--- src/rtl/simd_shift_pkg.sv ---
// Shared definitions for the shift issue stage and the shift64 datapath:
// opcode encoding, amount width and the control bundle handed to shift64.
package simd_shift_pkg;

    localparam logic [3:0] SLL64   = 4'd0;
    localparam logic [3:0] SRL64   = 4'd1;
    localparam logic [3:0] SRA64   = 4'd2;
    localparam logic [3:0] SLL32X2 = 4'd4;
    localparam logic [3:0] SRL32X2 = 4'd5;
    localparam logic [3:0] SRA32X2 = 4'd6;
    localparam logic [3:0] SHMIX32 = 4'd8;

    localparam int SHAMT_W = 6;

    typedef struct packed {
        logic                   mode_unified;
        logic                   uni_dir;
        logic                   uni_arith;
        logic                   hi_dir;
        logic                   hi_arith;
        logic                   lo_dir;
        logic                   lo_arith;
        logic [2*SHAMT_W-1:0]   shift_amt;
    } shift_ctrl_t;

    // Lane amounts are 5 bits wide; the top bit of the 6-bit field is always 0.
    function automatic logic [SHAMT_W-1:0] lane_amt(input logic [4:0] amt);
        return {1'b0, amt};
    endfunction

endpackage

--- src/rtl/simd_shift_decode.sv ---
// Combinational opcode decode: shift micro-op -> shift64 control bundle
// plus an illegal-opcode flag.
module simd_shift_decode
    import simd_shift_pkg::*;
#(
    parameter int XLEN = 64
) (
    input  logic [3:0]      op_i,
    input  logic [XLEN-1:0] rs2_i,
    output shift_ctrl_t     ctrl_o,
    output logic            illegal_o
);

    localparam int HALF = XLEN / 2;

    logic [SHAMT_W-1:0] lo_amt_s;
    logic [SHAMT_W-1:0] hi_amt_s;
    logic               op_dir_s;
    logic               op_arith_s;
    logic               rs2_unused_s;

    assign lo_amt_s     = lane_amt(rs2_i[4:0]);
    assign hi_amt_s     = lane_amt(rs2_i[HALF+4:HALF]);
    assign rs2_unused_s = ^{rs2_i[XLEN-3:HALF+5], rs2_i[HALF-3:SHAMT_W]};

    // Low two opcode bits select left / logical right / arithmetic right.
    assign op_dir_s   = (op_i[1:0] != 2'd0);
    assign op_arith_s = (op_i[1:0] == 2'd2);

    // Field decode; every mode drives its unused controls to 0.
    always_comb begin
        ctrl_o    = '0;
        illegal_o = 1'b0;
        case (op_i)
            SLL64, SRL64, SRA64: begin
                ctrl_o.mode_unified = 1'b1;
                ctrl_o.uni_dir      = op_dir_s;
                ctrl_o.uni_arith    = op_arith_s;
                ctrl_o.shift_amt    = {{SHAMT_W{1'b0}}, rs2_i[SHAMT_W-1:0]};
            end
            SLL32X2, SRL32X2, SRA32X2: begin
                ctrl_o.mode_unified = 1'b0;
                ctrl_o.hi_dir       = op_dir_s;
                ctrl_o.hi_arith     = op_arith_s;
                ctrl_o.lo_dir       = op_dir_s;
                ctrl_o.lo_arith     = op_arith_s;
                ctrl_o.shift_amt    = {hi_amt_s, lo_amt_s};
            end
            SHMIX32: begin
                ctrl_o.mode_unified = 1'b0;
                ctrl_o.hi_dir       = rs2_i[XLEN-1];
                ctrl_o.hi_arith     = rs2_i[XLEN-2] & rs2_i[XLEN-1];
                ctrl_o.lo_dir       = rs2_i[HALF-1];
                ctrl_o.lo_arith     = rs2_i[HALF-2] & rs2_i[HALF-1];
                ctrl_o.shift_amt    = {hi_amt_s, lo_amt_s};
            end
            default: begin
                ctrl_o.mode_unified = 1'b1;
                illegal_o           = 1'b1;
            end
        endcase
    end

endmodule

--- src/rtl/simd_shift_issue.sv ---
// Issue/operand stage in front of shift64: decodes shift micro-ops and holds
// them in an output register backed by a one-entry skid register.
module simd_shift_issue
    import simd_shift_pkg::*;
#(
    parameter int XLEN = 64,
    parameter int RDW  = 5
) (
    input  logic                 clk,
    input  logic                 rst,
    input  logic                 flush,
    input  logic                 in_valid,
    output logic                 in_ready,
    input  logic [3:0]           in_op,
    input  logic [XLEN-1:0]      in_rs1,
    input  logic [XLEN-1:0]      in_rs2,
    input  logic [RDW-1:0]       in_rd,
    output logic                 out_valid,
    input  logic                 out_ready,
    output logic                 mode_unified,
    output logic                 uni_dir,
    output logic                 uni_arith,
    output logic                 hi_dir,
    output logic                 hi_arith,
    output logic                 lo_dir,
    output logic                 lo_arith,
    output logic [2*SHAMT_W-1:0] shift_amt,
    output logic [XLEN-1:0]      in_bus,
    output logic [RDW-1:0]       out_rd,
    output logic                 out_illegal
);

    typedef struct packed {
        shift_ctrl_t     ctrl;
        logic            illegal;
        logic [XLEN-1:0] bus;
        logic [RDW-1:0]  rd;
    } beat_t;

    shift_ctrl_t dec_ctrl_s;
    logic        dec_illegal_s;
    beat_t       in_beat_s;
    logic        accept_s;
    logic        out_free_s;

    logic        out_valid_q, out_valid_d;
    beat_t       out_beat_q,  out_beat_d;
    logic        skid_valid_q, skid_valid_d;
    beat_t       skid_beat_q,  skid_beat_d;
    logic        in_ready_q;

    simd_shift_decode #(
        .XLEN (XLEN)
    ) u_decode (
        .op_i      (in_op),
        .rs2_i     (in_rs2),
        .ctrl_o    (dec_ctrl_s),
        .illegal_o (dec_illegal_s)
    );

    assign in_beat_s.ctrl    = dec_ctrl_s;
    assign in_beat_s.illegal = dec_illegal_s;
    assign in_beat_s.bus     = in_rs1;
    assign in_beat_s.rd      = in_rd;

    assign accept_s   = in_valid && in_ready_q;
    assign out_free_s = !out_valid_q || out_ready;

    // Next state of the output/skid pair; in_ready is low whenever the skid
    // entry is occupied, so an accept never coincides with a full skid.
    always_comb begin
        out_valid_d  = out_valid_q;
        out_beat_d   = out_beat_q;
        skid_valid_d = skid_valid_q;
        skid_beat_d  = skid_beat_q;
        if (flush) begin
            out_valid_d  = 1'b0;
            skid_valid_d = 1'b0;
        end else if (out_free_s) begin
            if (skid_valid_q) begin
                out_valid_d  = 1'b1;
                out_beat_d   = skid_beat_q;
                skid_valid_d = 1'b0;
            end else if (accept_s) begin
                out_valid_d  = 1'b1;
                out_beat_d   = in_beat_s;
            end else begin
                out_valid_d  = 1'b0;
            end
        end else if (accept_s) begin
            skid_valid_d = 1'b1;
            skid_beat_d  = in_beat_s;
        end else begin
            skid_valid_d = skid_valid_q;
        end
    end

    // State registers; reset clears everything including in_ready.
    always_ff @(posedge clk) begin
        if (rst) begin
            out_valid_q  <= 1'b0;
            out_beat_q   <= '0;
            skid_valid_q <= 1'b0;
            skid_beat_q  <= '0;
            in_ready_q   <= 1'b0;
        end else begin
            out_valid_q  <= out_valid_d;
            out_beat_q   <= out_beat_d;
            skid_valid_q <= skid_valid_d;
            skid_beat_q  <= skid_beat_d;
            in_ready_q   <= !skid_valid_d;
        end
    end

    assign in_ready     = in_ready_q;
    assign out_valid    = out_valid_q;
    assign mode_unified = out_beat_q.ctrl.mode_unified;
    assign uni_dir      = out_beat_q.ctrl.uni_dir;
    assign uni_arith    = out_beat_q.ctrl.uni_arith;
    assign hi_dir       = out_beat_q.ctrl.hi_dir;
    assign hi_arith     = out_beat_q.ctrl.hi_arith;
    assign lo_dir       = out_beat_q.ctrl.lo_dir;
    assign lo_arith     = out_beat_q.ctrl.lo_arith;
    assign shift_amt    = out_beat_q.ctrl.shift_amt;
    assign in_bus       = out_beat_q.bus;
    assign out_rd       = out_beat_q.rd;
    assign out_illegal  = out_beat_q.illegal;

endmodule
--- config.mk ---
export PLATFORM = asap7
export DESIGN_NAME = simd_shift_issue
export DESIGN_NICKNAME = d
export VERILOG_FILES = /design/src/rtl/simd_shift_pkg.sv /design/src/rtl/simd_shift_decode.sv /design/src/rtl/simd_shift_issue.sv
export SDC_FILE = /design/constraint.sdc
export NUM_CORES = 1
export LEC_CHECK = 0
export ABC_AREA = 1
export CELL_PAD_IN_SITES_DETAIL_PLACEMENT = 0
export CELL_PAD_IN_SITES_GLOBAL_PLACEMENT = 1
export CORE_MARGIN = 1
export CORE_UTILIZATION = 45
export CORNER = WC
export DETAILED_ROUTE_END_ITERATION = 10
export DONT_BUFFER_PORTS = 1
export PLACE_DENSITY = 0.79
export SLEW_MARGIN = 20
export SYNTH_ARGS = -nofsm -noshare
export SYNTH_HDL_FRONTEND = slang
export SYNTH_HIERARCHICAL = 1
export SYNTH_MINIMUM_KEEP_SIZE = 0
export SYNTH_SLANG_ARGS = --single-unit
--- constraint.sdc ---
# times in ps, capacitances in fF
create_clock -name clk -period 310 [get_ports clk]
set_input_delay 62 -clock clk [delete_from_list [all_inputs] [get_ports clk]]
set_output_delay 62 -clock clk [all_outputs]
set_load 2 [all_outputs]
==> impl.org <==
** Outcome
- Result of the run :: finished, violations left
- The checks that failed: negative setup slack.

** Worst setup path
- Critical path startpoint category :: register
- The worst setup path is of the register to register kind.
- Data on the critical path is required at its endpoint by 408 ps.
- Along the worst path, the maximum fanout reaches 8.
- Setup slack on the worst reg-to-reg path comes out at -51 ps.
- The number of cells on the worst reg-to-reg path is 8.
- Startpoint of the lowest-slack register-to-register path :: out_valid
- Reg-to-reg endpoint :: skid_beat_q[54]
- The worst setup path is captured at a register.
- Data arrives at the worst endpoint at about 460 ps.

** Layout
- Leaving out fill and tap cells, the most frequent cell in the layout is OAI21x1_ASAP7_75t_R.
- Leading cell types in the layout, fill and taps excluded :: OAI21x1_ASAP7_75t_R (270), BUFx2_ASAP7_75t_R (256), AOI21x1_ASAP7_75t_R (190)
- Antenna cell count :: 0
- At the end of the flow the core is filled with cells to 65.0%.
- # nets final :: ~1.7k
- The area growth from synthesis to layout is 41.7%.
- In the final layout, the share of cells above drive strength 1 is ~44%.

** STA
- RSZ-0062 raised after global routing :: true
- Smallest setup slack after layout :: -51.2 ps
- Actual slew at the worst max-slew pin :: 200 ps
- The number of hold violations in the final report came to 0.
- Upper clock frequency limit :: 2770 MHz
- Total negative slack :: -6379 ps
- Final setup vio count :: 183
- Fin crit period :: approximately 360 ps
- Max-slew headroom at the worst pin :: 37.5%
- The worst path uses 117% of the clock period.
- Final Max Slew Viols :: 0
- Clock skew after layout :: 8.31 ps

** Power and ir drop
- Leakage Power :: a little over 3000 nW
- IR drop worst, VDD :: 3210 µV
- PD cells :: 5900 nW/µm²

** Logic synthesis
- Synthesized instance count :: 1,247
- Of the post-synthesis cell area, the dominant cell type holds 33.6%.
- Cell type with the highest aggregate area in the netlist :: DFFHQNx1_ASAP7_75t_R
- The number of nets handed over by synthesis was 1,389.
- In this run, distinct cell masters in the synthesized netlist total 21.
- Total standard cell area after synthesis :: approximately 160 µm²
- For this run, the register share of the synthesized area comes to between 30% and 40%.
- Sorting the synthesized cells by area gives the leading types as DFFHQNx1_ASAP7_75t_R (34%), OAI21x1_ASAP7_75t_R (20%), AOI21x1_ASAP7_75t_R (14%), NAND2x1_ASAP7_75t_R (10%), NAND3x1_ASAP7_75t_R (9.4%).
- Mean post-synth cell area :: 0.126 µm²
- Warnings, synthesis :: 33
- Post-synthesis sequential element count :: 181

** Global routing
- Overall Global Routing Usage :: approximately a tenth
- Maximum number of pins on one net before global-route repair :: between 150 and 200
- The first global-routing pass estimated approximately 5.5 mm of wire.
- The via count of the first global-routing pass is 10.1k.
- Grt ovf :: 0

** Floorplanning
- Row generation in the floorplan step produced 68 rows.
- The core region is 342 µm².
- From left edge to right edge, the die measures a little over 20 µm.
- Once the floorplan was initialized, standard cells occupied between 40% and 50% of the core.
- For this design the top-level I/O count stands at 233.
- The die is 20.7 µm tall.
- Total die area :: 428 µm²

** Drt
- Length of the first detailed-routing pass in iterations :: 4
- For this block, the via count after detailed routing is 11.8k.
- Final ANT Viol Nets :: 0
- In the detailed route, the total length drawn on M4 is around 290 µm.
- Uppermost signal routing layer after detailed routing :: M5
- In the detailed route, the total length drawn on M3 is around 2 mm.
- In the routed design, unresolved DRC markers number 0.
- The final layout contains routed wiring with a total length of 3.81 mm.
- Drt via density :: 6.88
- Routed M2 length :: 1.43 mm
- Number of DRC markers in iteration 0 :: 130
- Drt wl/cell :: 2.23 µm

** Clock tree
- Worst-skew pair later-pin latency :: 130 ps
- Number of sinks handled by clock tree synthesis :: approximately 180
- Clock-pin transition on the worst setup and hold timing paths :: ~26 ps
- In this run the deepest clock path goes through 2 buffers.
- The H-tree generated during clock tree synthesis spans 4 levels.
- TritonCTS built the clock tree.
- The cell sitting at the root of the clock tree is a BUFx4_ASAP7_75t_R.
- Counting the buffers created by CTS gives 17.

** Placement
- Post-DP HPWL :: 2.19 mm
- During placement, the flow inserted port buffers numbering 0.
- Routability-driven placement finished with a final weighted congestion of between 0.5 and 0.6.

** Min path
- Worst min-delay path endpoint :: skid_beat_q[80]
- The startpoint identified for the worst hold timing path is in_rs2[36].
- The worst hold path was traced through 5 stages.
- HP Class :: input port to register

** Flow run
- Maximum Capacitance Violations :: 0
## cell usage after synthesis
master	count
AND2x2_ASAP7_75t_R	3
AND3x1_ASAP7_75t_R	4
AOI21x1_ASAP7_75t_R	190
BUFx12f_ASAP7_75t_R	1
BUFx2_ASAP7_75t_R	97
BUFx3_ASAP7_75t_R	5
BUFx4f_ASAP7_75t_R	2
BUFx6f_ASAP7_75t_R	4
DFFHQNx1_ASAP7_75t_R	181
INVx1_ASAP7_75t_R	196
INVx2_ASAP7_75t_R	4
INVx3_ASAP7_75t_R	1
NAND2x1_ASAP7_75t_R	184
NAND2x2_ASAP7_75t_R	2
NAND3x1_ASAP7_75t_R	92
NOR2x1_ASAP7_75t_R	4
NOR2x2_ASAP7_75t_R	3
NOR3x2_ASAP7_75t_R	1
OA21x2_ASAP7_75t_R	2
OAI21x1_ASAP7_75t_R	270
TIELOx1_ASAP7_75t_R	1
## repair_timing
action / CTS / global route
setup endpoints to repair: 230 / 272
cloned: 32 / 12
gates resized for setup: 368 / 154
setup buffers: 25 / 10
pin swaps: 47 / 21
endpoints found under the hold margin: 181 / 153
hold buffers: 62 / 178
## per-stage QoR
stage               setup slack (ps)  cells  cell area [µm²]  total power, mW  hold WS, ps
global route                   -63.4   1708              222             1.35       -0.751
global placement               -33.7   1364              163            0.706         73.0
floorplan                      -7.32   1247              158            0.705         79.7
detailed placement             -37.3   1364              163            0.706         73.9
CTS                            -56.1   1513              201             1.26        -67.9
finish                         -51.2   1708              222             1.31         7.19
## worst max-delay path, cell delays in order (launching register included)
cell	delay, ps
DFFHQNx1_ASAP7_75t_R	85
BUFx3_ASAP7_75t_R	40
BUFx6f_ASAP7_75t_R	28
NOR3x2_ASAP7_75t_R	25
BUFx12f_ASAP7_75t_R	40
BUFx12f_ASAP7_75t_R	34
BUFx12f_ASAP7_75t_R	35
NAND3x2_ASAP7_75t_R	17
AOI21x1_ASAP7_75t_R	18
## worst max path at each step
stage                      end          from  slack, ps
5_1_grt        skid_beat_q[56]     out_valid        -63
3_3_place_gp        in_bus[60]  skid_valid_q        -34
6_report       skid_beat_q[54]     out_valid        -51
2_1_floorplan       in_bus[49]     out_valid         -7
4_1_cts              out_valid     out_valid        -56
3_5_place_dp        in_bus[61]  skid_valid_q        -37
## power by group
part           internal (mW)  switching, mW
clock network          0.288          0.211
registers              0.557        0.00433
logic                  0.102          0.148
## state kept, by name, indices dropped and copies added (netlist names)
name and flops:
skid_beat_q 89, in_bus 64, shift_amt 12, out_rd 5
hi_arith 1, hi_dir 1, in_ready 1, lo_arith 1
lo_dir 1, mode_unified 1, out_illegal 1, out_valid 1
skid_valid_q 1, uni_arith 1, uni_dir 1
## metal layers
| metal | GRT usage (%) | vias to the layer above |
|---|---|---|
| M1 | - | 4565 |
| M3 | 20.6 | 558 |
| M2 | 22.2 | 6508 |
| M7 | 0 | - |
| M6 | 0 | 0 |
| M5 | 2.64 | 0 |
| M4 | 3.77 | 122 |
## logic make-up after synthesis
| group | Yosys count | share of synthesized area, % |
|---|---|---|
| compound gates | 462 | 34.3 |
| simple gates | 293 | 20.9 |
| buf+inv | 310 | 11.1 |
| flops | 181 | 33.6 |
| other cells | 1 | 0.0279 |
## area by class of cell
| cell class | count | area, µm² |
|---|---|---|
| multi-input combinational | 755 | 99.9 |
| sequential | 181 | 52.8 |
| clock buffer | 25 | 5.26 |
| clock inverter | 7 | 0.612 |
| timing repair inverter | 2 | 0.365 |
| inverter | 201 | 10.5 |
| timing repair buffer | 400 | 49.0 |
| fill | 1508 | 120 |
| tie | 1 | 0.0437 |
| tap | 136 | 3.97 |
Power figures use the tool's default switching activity.
